The PDK used here is ASAP7 with modified .lib files: the timing, capacitance and power values were changed, while the .lef, .gds and wire RC files are unchanged. All results below are for the modified .lib, and differ from what the original PDK gives.

`src/rtl/serial_sub_arbiter.sv`:
```
// Bit-serial subtractor shared by two requesters through a round-robin front end.
// One operation computes a - b over WIDTH cycles, LSB first, and returns the
// result tagged with the id of the requester that issued it.
module serial_sub_arbiter #(
  parameter int unsigned WIDTH = 8
) (
  input  logic             clk,
  input  logic             rst,
  input  logic             req0,
  input  logic [WIDTH-1:0] a0,
  input  logic [WIDTH-1:0] b0,
  input  logic             req1,
  input  logic [WIDTH-1:0] a1,
  input  logic [WIDTH-1:0] b1,
  output logic             gnt0,
  output logic             gnt1,
  output logic             busy,
  output logic             done,
  output logic             owner,
  output logic [WIDTH-1:0] diff,
  output logic             borrow
);

  localparam int unsigned     CntW    = (WIDTH > 1) ? $clog2(WIDTH) : 1;
  localparam logic [CntW-1:0] CntLast = CntW'(WIDTH - 1);

  typedef enum logic [1:0] {StIdle, StRun, StDone} state_e;

  state_e state_q, state_d;

  logic [WIDTH-1:0] a_sh_q, b_sh_q, res_sh_q, res_next;
  logic [CntW-1:0]  cnt_q;
  logic             bin_q, own_q, last_q;
  logic             start, sel1;
  logic             hs1_d, hs1_b, hs2_d, hs2_b, bout;
  logic             last_bit;

  // Arbitration: only in IDLE; on a tie serve the requester not served last.
  always_comb begin
    start = 1'b0;
    sel1  = 1'b0;
    if (state_q == StIdle && !rst) begin
      start = req0 | req1;
      if (req0 && req1) begin
        sel1 = ~last_q;
      end else begin
        sel1 = req1;
      end
    end
  end

  assign gnt0 = start & ~sel1;
  assign gnt1 = start & sel1;

  // Full subtractor cell: two half subtractors, borrows ORed.
  always_comb begin
    hs1_d = a_sh_q[0] ^ b_sh_q[0];
    hs1_b = ~a_sh_q[0] & b_sh_q[0];
    hs2_d = hs1_d ^ bin_q;
    hs2_b = ~hs1_d & bin_q;
    bout  = hs1_b | hs2_b;
  end

  // New difference bit enters at the MSB end of the result register.
  if (WIDTH == 1) begin : g_res_w1
    assign res_next = hs2_d;
  end else begin : g_res_wn
    assign res_next = {hs2_d, res_sh_q[WIDTH-1:1]};
  end

  assign last_bit = (cnt_q == CntLast);

  // Next-state logic.
  always_comb begin
    state_d = state_q;
    unique case (state_q)
      StIdle:  if (start) state_d = StRun;
      StRun:   if (last_bit) state_d = StDone;
      StDone:  state_d = StIdle;
      default: state_d = StIdle;
    endcase
  end

  // State register.
  always_ff @(posedge clk or posedge rst) begin
    if (rst) begin
      state_q <= StIdle;
    end else begin
      state_q <= state_d;
    end
  end

  // Operand load on grant, one bit per RUN cycle, result publish on the last bit.
  always_ff @(posedge clk or posedge rst) begin
    if (rst) begin
      a_sh_q   <= '0;
      b_sh_q   <= '0;
      res_sh_q <= '0;
      cnt_q    <= '0;
      bin_q    <= 1'b0;
      own_q    <= 1'b0;
      last_q   <= 1'b1;
      diff     <= '0;
      borrow   <= 1'b0;
      owner    <= 1'b0;
    end else if (start) begin
      a_sh_q <= sel1 ? a1 : a0;
      b_sh_q <= sel1 ? b1 : b0;
      bin_q  <= 1'b0;
      cnt_q  <= '0;
      own_q  <= sel1;
      last_q <= sel1;
    end else if (state_q == StRun) begin
      a_sh_q   <= a_sh_q >> 1;
      b_sh_q   <= b_sh_q >> 1;
      res_sh_q <= res_next;
      bin_q    <= bout;
      cnt_q    <= cnt_q + 1'b1;
      if (last_bit) begin
        diff   <= res_next;
        borrow <= bout;
        owner  <= own_q;
      end
    end
  end

  assign busy = (state_q != StIdle);
  assign done = (state_q == StDone);

endmodule

```
`config.mk`:
```
export PLATFORM = asap7
export DESIGN_NAME = serial_sub_arbiter
export DESIGN_NICKNAME = d
export VERILOG_FILES = /design/src/rtl/serial_sub_arbiter.sv
export SDC_FILE = /design/constraint.sdc
export NUM_CORES = 1
export LEC_CHECK = 0
export ABC_CLOCK_PERIOD_IN_PS = 330
export BUFFER_PORTS_ARGS = -buffer_cell BUFx2_ASAP7_75t_R
export CAP_MARGIN = 20
export CORE_MARGIN = 1
export CORE_UTILIZATION = 55
export CORNER = TC
export CTS_CLUSTER_DIAMETER = 50
export DETAILED_ROUTE_END_ITERATION = 8
export PLACE_DENSITY = 0.81
export SLEW_MARGIN = 15
export SYNTH_ARGS = -nofsm -noshare
export SYNTH_HDL_FRONTEND = slang
export SYNTH_SLANG_ARGS = --single-unit
export TC_NLDM_LIB_FILES = /design/modified/asap7sc7p5t_AO_RVT_TT_nldm_211120.lib /design/modified/asap7sc7p5t_INVBUF_RVT_TT_nldm_220122.lib /design/modified/asap7sc7p5t_OA_RVT_TT_nldm_211120.lib /design/modified/asap7sc7p5t_SIMPLE_RVT_TT_nldm_211120.lib /design/modified/asap7sc7p5t_SEQ_RVT_TT_nldm_220123.lib
```
`constraint.sdc`:
```
# times in ps, capacitances in fF
create_clock -name clk -period 330 [get_ports clk]
set_clock_uncertainty 15 [all_clocks]
set_input_delay 33 -clock clk [delete_from_list [all_inputs] [get_ports clk]]
set_output_delay 33 -clock clk [all_outputs]
set_load 2 [all_outputs]
```
`asap7_excerpts/config.mk`:
```
# Excerpt of asap7/config.mk
# A value set with ?= is a default, which the design's own settings replace.
export DONT_USE_CELLS          = *x1p*_ASAP7* *xp*_ASAP7*
export DONT_USE_CELLS          += SDF* ICG*
export IO_PLACER_H             ?= M4
export IO_PLACER_V             ?= M5
export MIN_ROUTING_LAYER       ?= M2
export MIN_CLK_ROUTING_LAYER   ?= M4
export MAX_ROUTING_LAYER       ?= M7
```
`asap7_excerpts/tech.lef`:
```
# Excerpt of asap7/lef/asap7_tech_1x_201209.lef
LAYER M1
  TYPE ROUTING ;
  DIRECTION VERTICAL ;
  PITCH 0.036 ;
  WIDTH 0.018 ;
END M1
LAYER M2
  TYPE ROUTING ;
  DIRECTION HORIZONTAL ;
  WIDTH 0.018 ;
  PITCH 0.045 0.036 ;
END M2
LAYER M3
  TYPE ROUTING ;
  DIRECTION VERTICAL ;
  PITCH 0.036 ;
  WIDTH 0.018 ;
END M3
LAYER M4
  TYPE ROUTING ;
  DIRECTION HORIZONTAL ;
  PITCH 0.048 ;
  WIDTH 0.024 ;
END M4
LAYER M5
  TYPE ROUTING ;
  DIRECTION VERTICAL ;
  PITCH 0.048 ;
  WIDTH 0.024 ;
END M5
LAYER M6
  TYPE ROUTING ;
  DIRECTION HORIZONTAL ;
  PITCH 0.064 ;
  WIDTH 0.032 ;
END M6
LAYER M7
  TYPE ROUTING ;
  DIRECTION VERTICAL ;
  PITCH 0.064 ;
  WIDTH 0.032 ;
  TYPE ROUTING ;
  DIRECTION VERTICAL ;
END M7
# Excerpt of asap7/lef/asap7sc7p5t_28_R_1x_220121a.lef
SITE asap7sc7p5t
  CLASS CORE ;
  SIZE 0.054 BY 0.270 ;
END asap7sc7p5t
```
`asap7_excerpts/setRC.tcl`:
```
# Excerpt of asap7/setRC.tcl
# kohm/um and fF/um, for estimates until the routed wires are extracted.
set_layer_rc -layer M2 -resistance 4.62311E-02 -capacitance 1.84542E-01
set_layer_rc -layer M3 -resistance 3.63251E-02 -capacitance 1.53955E-01
set_layer_rc -layer M4 -resistance 2.03083E-02 -capacitance 1.89434E-01
set_layer_rc -layer M5 -resistance 1.93005E-02 -capacitance 1.71593E-01
set_layer_rc -layer M6 -resistance 1.18619E-02 -capacitance 1.76146E-01
set_layer_rc -layer M7 -resistance 1.25311E-02 -capacitance 1.47030E-01
set_wire_rc -signal -resistance 3.23151E-02 -capacitance 1.73323E-01
set_wire_rc -clock -resistance 5.13971E-02 -capacitance 1.44549E-01
```
`asap7_excerpts/modified/cells.lib`:
```
/* modified .lib: these are not the original PDK's values */
/* An excerpt, not the whole library; the values are the modified ones that the flow read. Cells:
   for some kinds of gate, the type with the most instances after synthesis of run 1. It also covers
   part of the worst setup path after synthesis of run 1. Delay tables are given for some arcs of
   that path, cut to the rows and columns near its slews and loads. Of an arc's conditions, only
   those that set its delay on the path are kept. The other tables are samples, cut to their first
   index points. All files have the units and conditions of the first. Other cells, attributes and
   tables are omitted. */
/* /design/modified/asap7sc7p5t_AO_RVT_TT_nldm_211120.lib (modified) */
library (asap7sc7p5t_AO_RVT_TT_nldm_211120) {
  delay_model : table_lookup;
  capacitive_load_unit (1,ff);
  leakage_power_unit : "1pW";
  time_unit : "1ps";
  voltage_unit : "1V";
  input_threshold_pct_fall : 50;
  input_threshold_pct_rise : 50;
  nom_voltage : 0.7;
  output_threshold_pct_fall : 50;
  output_threshold_pct_rise : 50;
  slew_lower_threshold_pct_fall : 10;
  slew_lower_threshold_pct_rise : 10;
  slew_upper_threshold_pct_fall : 90;
  slew_upper_threshold_pct_rise : 90;
  lu_table_template (delay_template_7x7_x1) {
    variable_1 : input_net_transition;
    variable_2 : total_output_net_capacitance;
  }
  power_lut_template (power_template_7x7_x1) {
    variable_1 : input_transition_time;
    variable_2 : total_output_net_capacitance;
  }
  cell (AO32x1_ASAP7_75t_R) {
    area : 0.11664;
    leakage_power () {
      value : 74.9372;
    }
    pin (Y) {
      direction : output;
      function : "(A1 * A2 * A3) + (B1 * B2)";
      max_capacitance : 46.08;
      timing () {
        related_pin : "A1";
        timing_sense : positive_unate;
        timing_type : combinational;
        cell_rise (delay_template_7x7_x1) {
          index_1 ("5, 10");
          index_2 ("0.72, 1.44");
          values ( \
            "14.0796, 16.4148", \
            "14.9025, 17.2718" \
          );
        }
      }
      internal_power () {
        related_pin : "B2";
        when : "(!A1 * !A2 * !A3 * B1)";
        rise_power (power_template_7x7_x1) {
          index_1 ("5, 10");
          index_2 ("0.72, 1.44, 2.88");
          values ( \
            "0.128416, 0.133074, 0.137872", \
            "0.125261, 0.129865, 0.134785" \
          );
        }
      }
    }
    pin (A1) {
      direction : input;
      capacitance : 0.487327;
    }
    pin (A2) {
      direction : input;
      capacitance : 0.404366;
    }
    pin (A3) {
      direction : input;
      capacitance : 0.451367;
    }
    pin (B1) {
      direction : input;
      capacitance : 0.429759;
    }
    pin (B2) {
      direction : input;
      capacitance : 0.389099;
    }
  }
}
/* /design/modified/asap7sc7p5t_INVBUF_RVT_TT_nldm_220122.lib (modified) */
library (asap7sc7p5t_INVBUF_RVT_TT_nldm_211120) {
  lu_table_template (delay_template_7x7_x1) {
    variable_1 : input_net_transition;
    variable_2 : total_output_net_capacitance;
  }
  cell (BUFx12f_ASAP7_75t_R) {
    area : 0.26244;
    pin (Y) {
      direction : output;
      function : "A";
      max_capacitance : 368.64;
      timing () {
        related_pin : "A";
        timing_sense : positive_unate;
        timing_type : combinational;
        cell_rise (delay_template_7x7_x1) {
          index_1 ("20, 40, 80");
          index_2 ("5.76, 11.52");
          values ( \
            "19.5882, 22.0846", \
            "24.3101, 26.8713", \
            "30.8003, 33.4683" \
          );
        }
      }
    }
    pin (A) {
      direction : input;
      capacitance : 2.10859;
    }
  }
  cell (BUFx2_ASAP7_75t_R) {
    area : 0.0729;
    leakage_power () {
      value : 70.9415;
    }
    pin (Y) {
      direction : output;
      function : "A";
      max_capacitance : 92.16;
    }
    pin (A) {
      direction : input;
      capacitance : 0.480851;
    }
  }
  cell (INVx1_ASAP7_75t_R) {
    area : 0.04374;
    leakage_power () {
      value : 46.0429;
    }
    pin (Y) {
      direction : output;
      function : "!A";
      max_capacitance : 46.08;
      timing () {
        related_pin : "A";
        timing_sense : negative_unate;
        timing_type : combinational;
        cell_rise (delay_template_7x7_x1) {
          index_1 ("5, 10");
          index_2 ("23.04, 46.08");
          values ( \
            "65.6088, 128.23", \
            "66.7741, 129.393" \
          );
        }
      }
    }
    pin (A) {
      direction : input;
      capacitance : 0.613729;
    }
  }
}
/* /design/modified/asap7sc7p5t_OA_RVT_TT_nldm_211120.lib (modified) */
library (asap7sc7p5t_OA_RVT_TT_nldm_211120) {
  lu_table_template (delay_template_7x7_x1) {
    variable_1 : input_net_transition;
    variable_2 : total_output_net_capacitance;
  }
  cell (OA22x2_ASAP7_75t_R) {
    area : 0.1458;
    leakage_power () {
      value : 103.05;
    }
    pin (Y) {
      direction : output;
      function : "(A1 * B1) + (A1 * B2) + (A2 * B1) + (A2 * B2)";
      max_capacitance : 92.16;
      timing () {
        related_pin : "B2";
        timing_sense : positive_unate;
        timing_type : combinational;
        when : "(A1 * !A2 * !B1)";
        cell_rise (delay_template_7x7_x1) {
          index_1 ("5, 10");
          index_2 ("1.44, 2.88, 5.76");
          values ( \
            "17.7511, 20.7464, 25.9078", \
            "18.7396, 21.7278, 26.8961" \
          );
        }
      }
    }
    pin (A1) {
      direction : input;
      capacitance : 0.53629;
    }
    pin (A2) {
      direction : input;
      capacitance : 0.574146;
    }
    pin (B1) {
      direction : input;
      capacitance : 0.490149;
    }
    pin (B2) {
      direction : input;
      capacitance : 0.543566;
    }
  }
}
/* /design/modified/asap7sc7p5t_SIMPLE_RVT_TT_nldm_211120.lib (modified) */
library (asap7sc7p5t_SIMPLE_RVT_TT_nldm_211120) {
  lu_table_template (delay_template_7x7_x1) {
    variable_1 : input_net_transition;
    variable_2 : total_output_net_capacitance;
  }
  power_lut_template (power_template_7x7_x1) {
    variable_1 : input_transition_time;
    variable_2 : total_output_net_capacitance;
  }
  cell (AND2x2_ASAP7_75t_R) {
    area : 0.08748;
    leakage_power () {
      value : 146.79;
    }
    pin (Y) {
      direction : output;
      function : "(A * B)";
      max_capacitance : 92.16;
      internal_power () {
        related_pin : "B";
        rise_power (power_template_7x7_x1) {
          index_1 ("5, 10");
          index_2 ("1.44, 2.88, 5.76");
          values ( \
            "0.122568, 0.128117, 0.133799", \
            "0.120201, 0.125688, 0.131501" \
          );
        }
      }
    }
    pin (A) {
      direction : input;
      capacitance : 0.502659;
    }
    pin (B) {
      direction : input;
      capacitance : 0.547375;
    }
  }
  cell (AND2x4_ASAP7_75t_R) {
    area : 0.1458;
    pin (Y) {
      direction : output;
      function : "(A * B)";
      max_capacitance : 184.32;
      timing () {
        related_pin : "B";
        timing_sense : positive_unate;
        timing_type : combinational;
        cell_rise (delay_template_7x7_x1) {
          index_1 ("5, 10, 20");
          index_2 ("2.88, 5.76, 11.52");
          values ( \
            "14.1935, 16.9238, 21.6941", \
            "15.336, 18.0569, 22.8308", \
            "17.7666, 20.4806, 25.2537" \
          );
        }
      }
    }
    pin (A) {
      direction : input;
      capacitance : 1.06373;
    }
    pin (B) {
      direction : input;
      capacitance : 1.02587;
    }
  }
  cell (AND4x2_ASAP7_75t_R) {
    area : 0.11664;
    pin (Y) {
      direction : output;
      function : "(A * B * C * D)";
      max_capacitance : 92.16;
      timing () {
        related_pin : "B";
        timing_sense : positive_unate;
        timing_type : combinational;
        cell_rise (delay_template_7x7_x1) {
          index_1 ("160, 320");
          index_2 ("5.76, 11.52, 23.04");
          values ( \
            "56.2699, 66.4162, 84.5705", \
            "69.1375, 79.4246, 97.6212" \
          );
        }
      }
    }
    pin (A) {
      direction : input;
      capacitance : 0.617866;
    }
    pin (B) {
      direction : input;
      capacitance : 0.573201;
    }
    pin (C) {
      direction : input;
      capacitance : 0.57063;
    }
    pin (D) {
      direction : input;
      capacitance : 0.588449;
    }
  }
  cell (FAx1_ASAP7_75t_R) {
    area : 0.20412;
    leakage_power () {
      value : 163.386;
    }
    pin (CON) {
      direction : output;
      function : "(!A * !B) + (!A * !CI) + (!B * !CI)";
      max_capacitance : 46.08;
      timing () {
        related_pin : "A";
        timing_sense : negative_unate;
        timing_type : combinational;
        cell_rise (delay_template_7x7_x1) {
          index_1 ("5, 10, 20");
          index_2 ("0.72, 1.44, 2.88");
          values ( \
            "15.3491, 19.8518, 28.8077", \
            "16.6277, 21.1733, 30.1183", \
            "18.9154, 23.4553, 32.436" \
          );
        }
      }
    }
    pin (SN) {
      direction : output;
      function : "(A * B * !CI) + (A * !B * CI) + (!A * B * CI) + (!A * !B * !CI)";
      max_capacitance : 46.08;
    }
    pin (A) {
      direction : input;
      capacitance : 2.06446;
    }
    pin (B) {
      direction : input;
      capacitance : 2.25628;
    }
    pin (CI) {
      direction : input;
      capacitance : 1.68874;
    }
  }
  cell (NAND2x1_ASAP7_75t_R) {
    area : 0.08748;
    leakage_power () {
      value : 67.5143;
    }
    pin (Y) {
      direction : output;
      function : "(!A) + (!B)";
      max_capacitance : 46.08;
      timing () {
        related_pin : "A";
        timing_sense : negative_unate;
        timing_type : combinational;
        cell_rise (delay_template_7x7_x1) {
          index_1 ("5, 10, 20");
          index_2 ("0.72, 1.44");
          values ( \
            "11.6224, 14.9423", \
            "13.5436, 16.9725", \
            "17.6408, 21.005" \
          );
        }
      }
    }
    pin (A) {
      direction : input;
      capacitance : 1.0991;
    }
    pin (B) {
      direction : input;
      capacitance : 1.09927;
    }
  }
  cell (NOR2x1_ASAP7_75t_R) {
    area : 0.08748;
    leakage_power () {
      value : 54.9821;
    }
    pin (Y) {
      direction : output;
      function : "(!A * !B)";
      max_capacitance : 46.08;
      timing () {
        related_pin : "A";
        timing_sense : negative_unate;
        timing_type : combinational;
        cell_rise (delay_template_7x7_x1) {
          index_1 ("5, 10, 20");
          index_2 ("0.72, 1.44, 2.88");
          values ( \
            "9.4011, 12.243, 17.8417", \
            "10.9242, 13.7885, 19.4163", \
            "13.3423, 16.5296, 22.1876" \
          );
        }
      }
    }
    pin (A) {
      direction : input;
      capacitance : 1.23167;
    }
    pin (B) {
      direction : input;
      capacitance : 1.25113;
    }
  }
  cell (OR3x1_ASAP7_75t_R) {
    area : 0.08748;
    leakage_power () {
      value : 47.4175;
    }
    pin (Y) {
      direction : output;
      function : "(A) + (B) + (C)";
      max_capacitance : 46.08;
      timing () {
        related_pin : "A";
        timing_sense : positive_unate;
        timing_type : combinational;
        cell_rise (delay_template_7x7_x1) {
          index_1 ("5, 10");
          index_2 ("0.72, 1.44, 2.88");
          values ( \
            "8.24891, 10.1463, 13.752", \
            "9.28785, 11.1816, 14.7931" \
          );
        }
      }
    }
    pin (A) {
      direction : input;
      capacitance : 0.561934;
    }
    pin (B) {
      direction : input;
      capacitance : 0.525409;
    }
    pin (C) {
      direction : input;
      capacitance : 0.525681;
    }
  }
  cell (TIEHIx1_ASAP7_75t_R) {
    area : 0.04374;
    leakage_power () {
      value : 0.455953;
    }
    pin (H) {
      direction : output;
      function : "1";
    }
  }
  cell (XNOR2x2_ASAP7_75t_R) {
    area : 0.16038;
    leakage_power () {
      value : 130.095;
    }
    pin (Y) {
      direction : output;
      function : "(A * B) + (!A * !B)";
      max_capacitance : 92.16;
      timing () {
        related_pin : "A";
        timing_sense : positive_unate;
        timing_type : combinational;
        when : "B";
        cell_rise (delay_template_7x7_x1) {
          index_1 ("5, 10, 20");
          index_2 ("1.44, 2.88, 5.76");
          values ( \
            "25.2488, 29.5099, 36.8276", \
            "26.5801, 30.8406, 38.1598", \
            "29.1722, 33.4186, 40.7105" \
          );
        }
      }
    }
    pin (A) {
      direction : input;
      capacitance : 0.836483;
    }
    pin (B) {
      direction : input;
      capacitance : 0.808699;
    }
  }
}
/* /design/modified/asap7sc7p5t_SEQ_RVT_TT_nldm_220123.lib (modified) */
library (asap7sc7p5t_SEQ_RVT_TT_nldm_220123) {
  lu_table_template (delay_template_7x7) {
    variable_1 : input_net_transition;
    variable_2 : total_output_net_capacitance;
  }
  power_lut_template (passive_power_template_7x1) {
    variable_1 : input_transition_time;
  }
  cell (DFFASRHQNx1_ASAP7_75t_R) {
    area : 0.37908;
    leakage_power () {
      value : 184.675;
    }
    pin (QN) {
      direction : output;
      function : "IQN";
      max_capacitance : 46.08;
      timing () {
        related_pin : "CLK";
        timing_sense : non_unate;
        timing_type : rising_edge;
        cell_rise (delay_template_7x7) {
          index_1 ("5, 10, 20");
          index_2 ("0.72, 1.44");
          values ( \
            "32.823, 36.1425", \
            "33.9268, 37.2452", \
            "36.0743, 39.4037" \
          );
        }
      }
    }
    pin (CLK) {
      direction : input;
      capacitance : 0.541592;
      internal_power () {
        when : "(!D * !RESETN * !SETN * !QN)";
        rise_power (passive_power_template_7x1) {
          index_1 ("5, 10, 20");
          values ( \
            "0.280365, 0.277313, 0.272189" \
          );
        }
      }
    }
    pin (D) {
      direction : input;
      capacitance : 0.657164;
    }
    pin (RESETN) {
      direction : input;
      capacitance : 0.865554;
    }
    pin (SETN) {
      direction : input;
      capacitance : 1.26296;
    }
    ff (IQN,IQNN) {
      clear : "!SETN";
      clocked_on : "CLK";
      next_state : "!D";
      preset : "!RESETN";
    }
  }
}
```
# results with the modified .lib
* Cells and area after synthesis of run 1, for the excerpt's cell types
** Cells by type
- DFFASRHQNx1 :: count 41, area 15.542 um^2
- INVx1 :: count 33, area 1.443 um^2
- AND2x2 :: count 19, area 1.662 um^2
- AO32x1 :: count 14, area 1.633 um^2
- OR3x1 :: count 13, area 1.137 um^2
- OA22x2 :: count 10, area 1.458 um^2
- NAND2x1 :: count 6, area 0.525 um^2
- BUFx2 :: count 5, area 0.364 um^2
- AND2x4 :: count 4, area 0.583 um^2
- NOR2x1 :: count 2, area 0.175 um^2
- BUFx12f :: count 1, area 0.262 um^2
- FAx1 :: count 1, area 0.204 um^2
- XNOR2x2 :: count 1, area 0.160 um^2
- AND4x2 :: count 1, area 0.117 um^2
- TIEHIx1 :: count 1, area 0.044 um^2
- other types (15) :: count 56, area 5.919 um^2
- all cells :: count 208, area 31.230 um^2

* Worst setup path after synthesis of run 1, arc by arc
OpenSTA, ideal clock, no wires.
** Start of the path
- Path type :: in2reg
- Input arrival :: 33.0 ps
** Arcs
- INVx1 :: timing arc A -> Y, edge in and out fall -> rise, input slew 0.0 ps, load 36.96 fF, cell delay 102.3 ps
- AND4x2 :: timing arc B -> Y, edge in and out rise -> rise, input slew 223.2 ps, load 5.94 fF, cell delay 61.7 ps
- BUFx12f :: timing arc A -> Y, edge in and out rise -> rise, input slew 30.6 ps, load 7.91 fF, cell delay 23.0 ps
- AND2x4 :: timing arc B -> Y, edge in and out rise -> rise, input slew 11.3 ps, load 0.54 fF, cell delay 13.5 ps
- OA22x2 :: timing arc B2 -> Y, edge in and out rise -> rise, input slew 5.1 ps, load 0.66 fF, cell delay 16.1 ps
** At the end point
- Arrival :: 249.6 ps
- Required time :: 303.1 ps
- Path slack :: 53.6 ps

# results with the modified .lib
==> results.md, run 1 <==
* PortBufs at 49
* Clock Tree Root: BUFx2
* CTS Sinks at 41
* All-Layer GR Usage at 8.80%
* Clk pin slew, worst setup/hold paths at 40 ps
* Wire per inst at 1.58 um
* GPL Wtd Cong at 0.562
* Ant. Diodes at 0
* Critical Path AT at 235 ps
* Lkg Pwr at 17.3 nW
* Final core utilization at 74.1%
* Width of the die at 9.54 um
* Post-CTS Setup Bufs at 0
* Cell Area, Synth at 31.2 sq um
* Post-synthesis sequential element count at 41
* Final setup TNS at 0 ps
* Die footprint at 90.9 sq um
* Worst vdd rail ir drop at 0.00447 V
* Crit start category: flip-flop
* Share of cells above drive strength 1 at 45.7%
* Drt drc at 0
* Final global-route overflow total at 0
* Net Sw Frac at 35.3%
* Initial DRC Count at 67
* DRT Wirelength at 614 um
* 1st-pass router iterations at 4
* Hold-fix buffers at CTS at 41
* Vias per cell at 6.29
* Highest net fanout along the worst path at 17
* Critical path type: reg -> out
* Area share of the largest cell type after synthesis at 49.8%
* Resized Gates After CTS at 0
* RR Startpoint: state_q[0]
* Status: complete, no violations
* # rows at 27
* Vias at 2447
* Worst setup startpoint: state_q[0]
* Combinational cell fraction of total power at 52.0%
* I/O pins at 50
* Dpl hpwl at 417 um
* Post-route ant nets at 0
* Synth Instances at 208
* Max H-tree Level at 2
* Max Slew Vio Count at 0
* Final number of hold-violating endpoints at 0
* Post-synthesis area per instance at 0.150 sq um
* CP Capture Type: output pin
* Clock power share at 9.5%
* RSZ-0062 raised after global routing: no
* Hold Path Class: in -> async
* Initial Util at 57.1%
* Area contributors post-synth: DFFASRHQNx1 50%, AND2x2 5.3%, AO32x1 5.2%
* DR WL M3 at 296 um
* Slew @ Worst Pin at 115 ps
* Relative slew slack at 64.2%
* Worst-Skew Late Latency at 54 ps
* Worst reg2reg path depth at 6
* Final #Nets at 371
* PwrDens at 20300 mW/mm^2
* Vias in the first global route at 2303
* Synth area leader: DFFASRHQNx1
* Cell internal pwr at 0.531 mW
* Largest net degree at the start of global routing at 31
* Fmax at 3540 MHz
* Psw at 0.290 mW
* Worst EP required at 282 ps
* Total power at 0.821 mW
* Yosys warns at 1
* Synthesis-to-layout area growth at 29.8%
* Sequential Power Share at 38.5%
* Main synth FF type: DFFASRHQNx1
* Fraction of registers with async set/reset at 100%
* CORE AREA at 54.7 sq um
* Die Ht at 9.54 um
* Wire length on M2 at 208 um
* Tmin final at 283 ps
* Reg2Reg Setup Slack at 91 ps
* Critical path capture point: gnt0
* CTS Buffer Depth at 2
* Max Cap Violations at 0
* Reg-to-reg endpoint: a_sh_q[2]
* CTS buffer count at 5
* Post-synthesis sequential area ratio at 49.8%
* Final setup violating endpoints at 0
* TritonCTS clock tree: built
* First-pass GRT wire length at 1020 um
* Distinct cells, synth at 30
* M4 WL at 79 um
* Crit share post-route at 85.7%
-- cell usage in the layout, fill, tap and decap left out, types with 6 or more instances in the layout --
cell and n:
AND2x2 19, AND3x1 8, AO32x1 14, AOI21x1 13
BUFx2 95, DFFASRHQNx1 41, INVx1 33, NAND2x1 6
OA21x2 10, OA22x2 10, OR3x1 13, TIEHIx1 41
-- sequential cells by signal, indices dropped and copies added (netlist names) --
name,cells
borrow,1
cnt_q,3
own_q,1
bin_q,1
a_sh_q,8
state_q,2
diff,8
res_sh_q,7
owner,1
last_q,1
b_sh_q,8
-- worst max-delay path, stage by stage, from the launching register on --
cell         delay, ps
DFFASRHQNx1         74
AND2x4              24
AND4x2              48
BUFx2               32
-- per-stage QoR --
stage / worst slack (ps) / cell area [sq um] / instances / hold slack, ps
finish: 47.3 / 40.5 / 389 / 5.93
global route: 40.6 / 40.5 / 389 / 4.49
detailed placement: 97.4 / 36.9 / 340 / 23.3
floorplan: 53.6 / 33.0 / 248 / 21.1
CTS: 49.0 / 40.5 / 389 / 4.81
global placement: 98.1 / 36.9 / 340 / 22.4
-- logic make-up (layout without fill, tap and decap cells) --
| family | after synthesis | count (layout) | synth area share [%] |
|---|---|---|---|
| DFF | 41 | 41 | 49.8 |
| xor gates and xnor gates | 1 | 1 | 0.514 |
| AOI/OAI and AO/OA | 59 | 59 | 22.9 |
| and+or+nand+nor | 56 | 56 | 16.6 |
| adders and majority gates | 1 | 1 | 0.654 |
| buffers and inverters | 49 | 136 | 9.48 |
| other | 1 | 41 | 0.140 |
-- per-layer routing --
metal | up-vias | share of wire (%) | track usage (%)
M1 | 919 | - | -
M2 | 1292 | 34 | 20.5
M3 | 198 | 48 | 16.7
M4 | 38 | 13 | 3.03
M5 | 0 | 4.7 | 3.12
M6 | 0 | 0 | 0
M7 | - | 0 | 0
-- cell type report --
class,count,area [sq um]
inverter,37,1.69
clock inverter,2,0.146
multi-input combinational,117,12.7
tap,54,1.57
clock buffer,6,0.452
sequential,41,15.5
timing repair buffer,91,6.65
fill,299,14.2
tie,41,1.79
-- power by group through the flow --
stage / sequential (mW) / clock, mW / combinational (mW)
after floorplan: 0.308 / 0 / 0.340
after global placement: 0.322 / 0 / 0.368
after detailed placement: 0.323 / 0 / 0.371
after CTS: 0.317 / 0.0778 / 0.424
after global routing: 0.321 / 0.0814 / 0.448
final: 0.316 / 0.0778 / 0.427
-- cells in the mapped netlist, types with 2 or more instances --
cell type,count
AND2x2,19
BUFx4f,2
NOR2x1,2
AO21x1,4
INVx1,33
INVx2,3
OA22x2,10
BUFx2,5
DFFASRHQNx1,41
AOI21x1,13
AO32x1,14
BUFx3,3
AND3x1,8
OA21x2,10
AND2x4,4
OR2x2,2
AO222x2,2
NAND2x1,6
OR3x1,13
AO221x1,4
-- worst min path at each step --
stage	from	end
2_1_floorplan	res_sh_q[1]	diff[0]
5_1_grt	b1[4]	b_sh_q[4]
4_1_cts	rst	b_sh_q[3]
6_report	rst	b_sh_q[3]
3_5_place_dp	res_sh_q[1]	res_sh_q[1]
3_3_place_gp	res_sh_q[1]	res_sh_q[1]
Power figures use the tool's default switching activity.
==> run 2, diff against run 1 <==
--- a/config.mk
+++ b/config.mk
@@ -11,6 +11,7 @@
 export CORE_MARGIN = 1
 export CORE_UTILIZATION = 55
 export CORNER = TC
+export CTS_BUF_LIST = BUFx2_ASAP7_75t_R BUFx4_ASAP7_75t_R BUFx8_ASAP7_75t_R
 export CTS_CLUSTER_DIAMETER = 50
 export DETAILED_ROUTE_END_ITERATION = 8
 export PLACE_DENSITY = 0.81
# results with the modified .lib
==> run 2 against run 1 <==
Effect of this change:
- register-to-register slack is essentially flat
- design area about the same
- hold slack unchanged
- first-iteration DRC count stayed put
- global-route usage unchanged
- fmax is the same
- non-clock buffer count unchanged
- wire length unchanged
- combinational power about the same
- largest power group unchanged
==> results.md, run 2 (synthesis gave the netlist of run 1 again) <==
* Final setup TNS at 0 ps (unchanged)
* RSZ-0062 raised after global routing: no
* Critical Path AT at 235 ps (about the same)
* I/O pins at 50 (unchanged)
* Crit share post-route at 85.7% (unchanged)
* Max H-tree Level at 2 (unchanged)
* Worst setup margin at 47.3 ps (unchanged)
* All-Layer GR Usage at 8.80% (unchanged)
* GPL Wtd Cong at 0.562 (unchanged)
* Clock Tree Root: BUFx2
* Pre-CTS WS at 97.4 ps (unchanged)
* First-pass GRT wire length at 1020 um (unchanged)
* Final setup violating endpoints at 0 (unchanged)
* Largest net degree at the start of global routing at 31 (unchanged)
* Hold_ws at 5.93 ps (unchanged)
* Post-route ant nets at 0 (unchanged)
* Status: complete, no violations
* Share of cells above drive strength 1 at 45.7% (unchanged)
* Final number of hold-violating endpoints at 0 (unchanged)
* Crit-path cells: AND2x4 > AND4x2 > BUFx2
* Worst reg2reg path depth at 6 (unchanged)
* Wire per inst at 1.58 um (unchanged)
* Worst EP required at 282 ps (about the same)
* TritonCTS clock tree: built
* Post-CTS Setup Bufs at 0 (unchanged)
* RR Startpoint: state_q[0]
* Non-Filler Instances at 389 (unchanged)
* Dpl hpwl at 417 um (unchanged)
* Final #Nets at 371 (unchanged)
* CTS Buffer Depth at 2 (unchanged)
* Die Ht at 9.54 um (unchanged)
* Clk pin slew, worst setup/hold paths at 40 ps (about the same)
* Worst vdd rail ir drop at 0.00447 V (about the same)
* CTS buffer count at 5 (unchanged)
* Vias at 2447 (unchanged)
* Most frequent cells in the layout: 95 x BUFx2, 41 x DFFASRHQNx1, 41 x TIEHIx1
* Fillers at 299 (unchanged)
* Relative slew slack at 64.2% (unchanged)
* Highest net fanout along the worst path at 17 (unchanged)
* Reg-to-reg endpoint: a_sh_q[2]
* # rows at 27 (unchanged)
* 1st-pass router iterations at 4 (unchanged)
* PwrDens at 20300 mW/mm^2 (about the same)
* Fmax at 3540 MHz (unchanged)
* Most common cell after layout, fill and taps aside: BUFx2
* Max stage delay on crit path at 74 ps (about the same)
* Crit start category: flip-flop
* Vias in the first global route at 2303 (unchanged)
* Reg2Reg Setup Slack at 91 ps (about the same)
* Initial DRC Count at 67 (unchanged)
* Max Cap Violations at 0 (unchanged)
* Slowest CP cell: DFFASRHQNx1
* Tmin final at 283 ps (unchanged)
* CTS Sinks at 41 (unchanged)
* Max Slew Vio Count at 0 (unchanged)
* Initial Util at 57.1% (unchanged)
* Ant. Diodes at 0 (unchanged)
* DRT Wirelength at 614 um (unchanged)
* Placed cells at 340 (unchanged)
* PortBufs at 49 (unchanged)
* Worst path top cell family by delay: flip-flops
* Critical path type: reg -> out
* Drt drc at 0 (unchanged)
* Vias per cell at 6.29 (unchanged)
* Final global-route overflow total at 0 (unchanged)
* CP Buf/Inv Count at 1 (unchanged)
* Slew @ Worst Pin at 115 ps (-0.0000763 ps)
* Width of the die at 9.54 um (unchanged)
* CORE AREA at 54.7 sq um (unchanged)
* Worst-Skew Late Latency at 54 ps (about the same)
* Regs by FF count: a_sh_q: 8 flops, b_sh_q: 8 flops, diff: 8 flops
* Hold Path Class: in -> async
* Synthesis-to-layout area growth at 29.8% (about the same)
* Lkg Pwr at 17.3 nW (about the same)
* CP Capture Type: output pin
* Total power at 0.822 mW (+0.12%)
* Die footprint at 90.9 sq um (unchanged)
==> run 2: cell types whose count changed in the layout (fill, tap and decap cells not counted) <==
cell and delta:
BUFx4 +1, BUFx3 -1
==> run 2: worst max path at each step <==
stage                           from        end  slack (ps)  depth (start not counted)
after floorplan                  rst  a_sh_q[0]          54                          5
final                     state_q[0]       gnt0          47                          3
after detailed placement         rst       gnt0          97                          4
after CTS                 state_q[0]       gnt0          49                          3
after global routing      state_q[0]       gnt0          41                          3
after global placement           rst       gnt0          98                          4
==> run 2: layer usage <==
layer	GRT usage (%)	wire (um)	vias up
M7	0	0	-
M6	0	0	0
M5	3.12	29	0
M4	3.03	79	38
M3	16.7	296	198
M2	20.5	208	1292
M1	-	-	919
==> run 2: stage by stage <==
| stage | instance area [sq um] | util, % |
|---|---|---|
| finish | 40.5 | 74.1 |
| global route | 40.5 | 74.1 |
| CTS | 40.5 | 74.1 |
| detailed placement | 36.9 | 67.5 |
| global placement | 36.9 | 67.5 |
| floorplan | 33.0 | - |
==> run 2: final cells by class <==
cell class                      count  area [sq um]  share of cell area, %
Sequential cell                    41          15.5                   38.3
Multi-Input combinational cell    117          12.7                   31.3
Timing Repair Buffer               91          6.65                   16.4
Tie cell                           41          1.79                   4.42
Inverter                           37          1.69                   4.17
Tap cell                           54          1.57                   3.88
Clock buffer                        6         0.467                   1.15
Clock inverter                      2         0.146                  0.360
==> run 2: power by group <==
part	switching (mW)	total [mW]	leakage [nW]	internal, mW
Combinational	0.185	0.427	12.2	0.242
Clock	0.0534	0.0788	0.378	0.0254
Sequential	0.0518	0.316	4.74	0.265
==> run 2: tightest hold or removal path, delay by kind of cell <==
kind / cells / cell delay, ps
buffers and inverters: 3 / 67
==> run 2: repair_timing <==
action	4_1_cts	5_1_grt
hold buffers	41	0
hold endpoints to repair	27	0
resized for setup	0	0
==> run 3, diff against run 2 <==
--- a/config.mk
+++ b/config.mk
@@ -8,13 +8,14 @@
 export ABC_CLOCK_PERIOD_IN_PS = 330
 export BUFFER_PORTS_ARGS = -buffer_cell BUFx2_ASAP7_75t_R
 export CAP_MARGIN = 20
-export CORE_MARGIN = 1
 export CORE_UTILIZATION = 55
 export CORNER = TC
 export CTS_BUF_LIST = BUFx2_ASAP7_75t_R BUFx4_ASAP7_75t_R BUFx8_ASAP7_75t_R
 export CTS_CLUSTER_DIAMETER = 50
 export DETAILED_ROUTE_END_ITERATION = 8
+export HOLD_SLACK_MARGIN = 6.0
 export PLACE_DENSITY = 0.81
+export SKIP_CTS_REPAIR_TIMING = 1
 export SLEW_MARGIN = 15
 export SYNTH_ARGS = -nofsm -noshare
 export SYNTH_HDL_FRONTEND = slang
# results with the modified .lib
==> run 3 against run 2 <==
Effect of this change:
- combinational power hardly changed
- clock power grew 0.9%
- sequential cell count is the same
- design area rose by 0.72%
- via count rose by 0.49%
- die area stayed put
- largest cell class unchanged
==> results.md, run 3 (synthesis gave the netlist of run 1 again) <==
* Status: complete, no violations
* CTS Buffer Depth at 2 (unchanged)
* Drt drc at 0 (unchanged)
* Lkg Pwr at 17.4 nW (+0.82%)
* Max Cap Violations at 0 (unchanged)
* Placed cells at 340 (unchanged)
* Hold_ws at 6.35 ps (+0.418 ps)
* Slowest CP cell: DFFASRHQNx1
* Worst reg2reg path depth at 6 (unchanged)
* Initial Util at 57.1% (unchanged)
* Hold Path Class: in -> reg
* Die Ht at 9.54 um (unchanged)
* Max stage delay on crit path at 75 ps (about the same)
* WHS Path Cells at 4
* Highest net fanout along the worst path at 17 (unchanged)
* RSZ-0062 raised after global routing: no
* Die footprint at 90.9 sq um (unchanged)
* Fillers at 292 (-2.3%)
* Final core utilization at 74.6% (+0.53 points)
* # rows at 27 (unchanged)
* Worst EP required at 282 ps (about the same)
* Share of cells above drive strength 1 at 46.3% (+0.64 points)
* Regs by FF count: a_sh_q: 8 flops, b_sh_q: 8 flops, diff: 8 flops
* Crit start category: flip-flop
* Largest net degree at the start of global routing at 31 (unchanged)
* Width of the die at 9.54 um (unchanged)
* Worst vdd rail ir drop at 0.00446 V (-0.15%)
* Final setup violating endpoints at 0 (unchanged)
* Wire per inst at 1.58 um (-0.21%)
* Max Slew Vio Count at 0 (unchanged)
* Final number of hold-violating endpoints at 0 (unchanged)
* First-pass GRT wire length at 950 um (-7.0%)
* Non-Filler Instances at 393 (+1.0%)
* Post-route ant nets at 0 (unchanged)
* All-Layer GR Usage at 8.22% (-0.58 points)
* Crit-path cells: AND2x4 > AND4x2 > BUFx2
* Final instance area at 40.8 sq um (+0.72%)
* Post-DP Area at 36.9 sq um (unchanged)
* TritonCTS clock tree: built
* CP Buf/Inv Count at 1 (unchanged)
* Clk pin slew, worst setup/hold paths at 41 ps (about the same)
* DRT Wirelength at 619 um (+0.81%)
* Fmax at 3530 MHz (-0.22%)
* CTS Sinks at 41 (unchanged)
* Final global-route overflow total at 0 (unchanged)
* Vias in the first global route at 2117 (-8.1%)
* Relative slew slack at 64.6% (+0.40 points)
* Logic depth of the worst path, buffers included at 3 (unchanged)
* I/O pins at 50 (unchanged)
* Final setup TNS at 0 ps (unchanged)
* Pre-CTS WS at 97.4 ps (unchanged)
* PwrDens at 20200 mW/mm^2 (-0.47%)
* Vias per cell at 6.26 (-0.53%)
* Clock Tree Root: BUFx2
* 1st-pass router iterations at 4 (unchanged)
* Initial DRC Count at 56 (-16%)
* GPL Wtd Cong at 0.562 (unchanged)
* Slew @ Worst Pin at 113 ps (-1.29 ps)
* CTS buffer count at 5 (unchanged)
* Most frequent cells in the layout: 99 x BUFx2, 41 x DFFASRHQNx1, 41 x TIEHIx1
* Worst setup margin at 46.7 ps (-0.627 ps)
* Total power at 0.824 mW (+0.25%)
* Vias at 2459 (+0.49%)
* Critical path type: reg -> out
* Worst path top cell family by delay: flip-flops
* Max H-tree Level at 2 (unchanged)
* Most common cell after layout, fill and taps aside: BUFx2
* Ant. Diodes at 0 (unchanged)
* Crit share post-route at 85.9% (+0.19 points)
* Dpl hpwl at 417 um (unchanged)
* CORE AREA at 54.7 sq um (unchanged)
* Synthesis-to-layout area growth at 30.8%
* PortBufs at 49 (unchanged)
* Final #Nets at 375 (+1.1%)
* Worst-Skew Late Latency at 55 ps (about the same)
* CP Capture Type: output pin
* Critical Path AT at 235 ps (about the same)
* Tmin final at 283 ps (+0.627 ps)
[run 3: final cells by class]
type	count	area (sq um)	share of cell area, %
Inverter	37	1.69	4.14
Sequential cell	41	15.5	38.1
Multi-Input combinational cell	117	12.7	31.1
Tap cell	54	1.57	3.86
Timing Repair Buffer	95	6.94	17.0
Tie cell	41	1.79	4.39
Clock buffer	6	0.467	1.14
Clock inverter	2	0.146	0.357
[run 3: worst paths after layout]
check,from,endpoint,slack [ps]
worst min-delay path,a1[1],a_sh_q[1],6
worst min register to register,res_sh_q[5],diff[4],17
max in group asynchronous,rst,b_sh_q[5],177
worst max register to register,state_q[0],a_sh_q[0],93
worst max-delay path,state_q[0],gnt0,47
min in group asynchronous,rst,b_sh_q[3],21
[run 3: power breakdown]
group	switching [mW]	internal [mW]	leakage, nW
combinational	0.185	0.243	12.3
sequential	0.0518	0.265	4.74
clock	0.0541	0.0254	0.378
total	0.291	0.533	17.4
[run 3: routing by layer]
metal / wire length [um] / global-route usage (%)
M7: 0 / 0
M6: 0 / 0
M5: 30 / 3.31
M4: 71 / 3.03
M3: 301 / 15.0
M2: 215 / 19.3
[run 3: worst reg2reg max path: cells and delay by family, from the launching register on]
kind | cells | stage delay (ps)
AND/OR/NAND/NOR | 2 | 68
AO/OA/AOI/OAI | 2 | 47
flip-flops | 1 | 74
buffers and inverters | 2 | 22
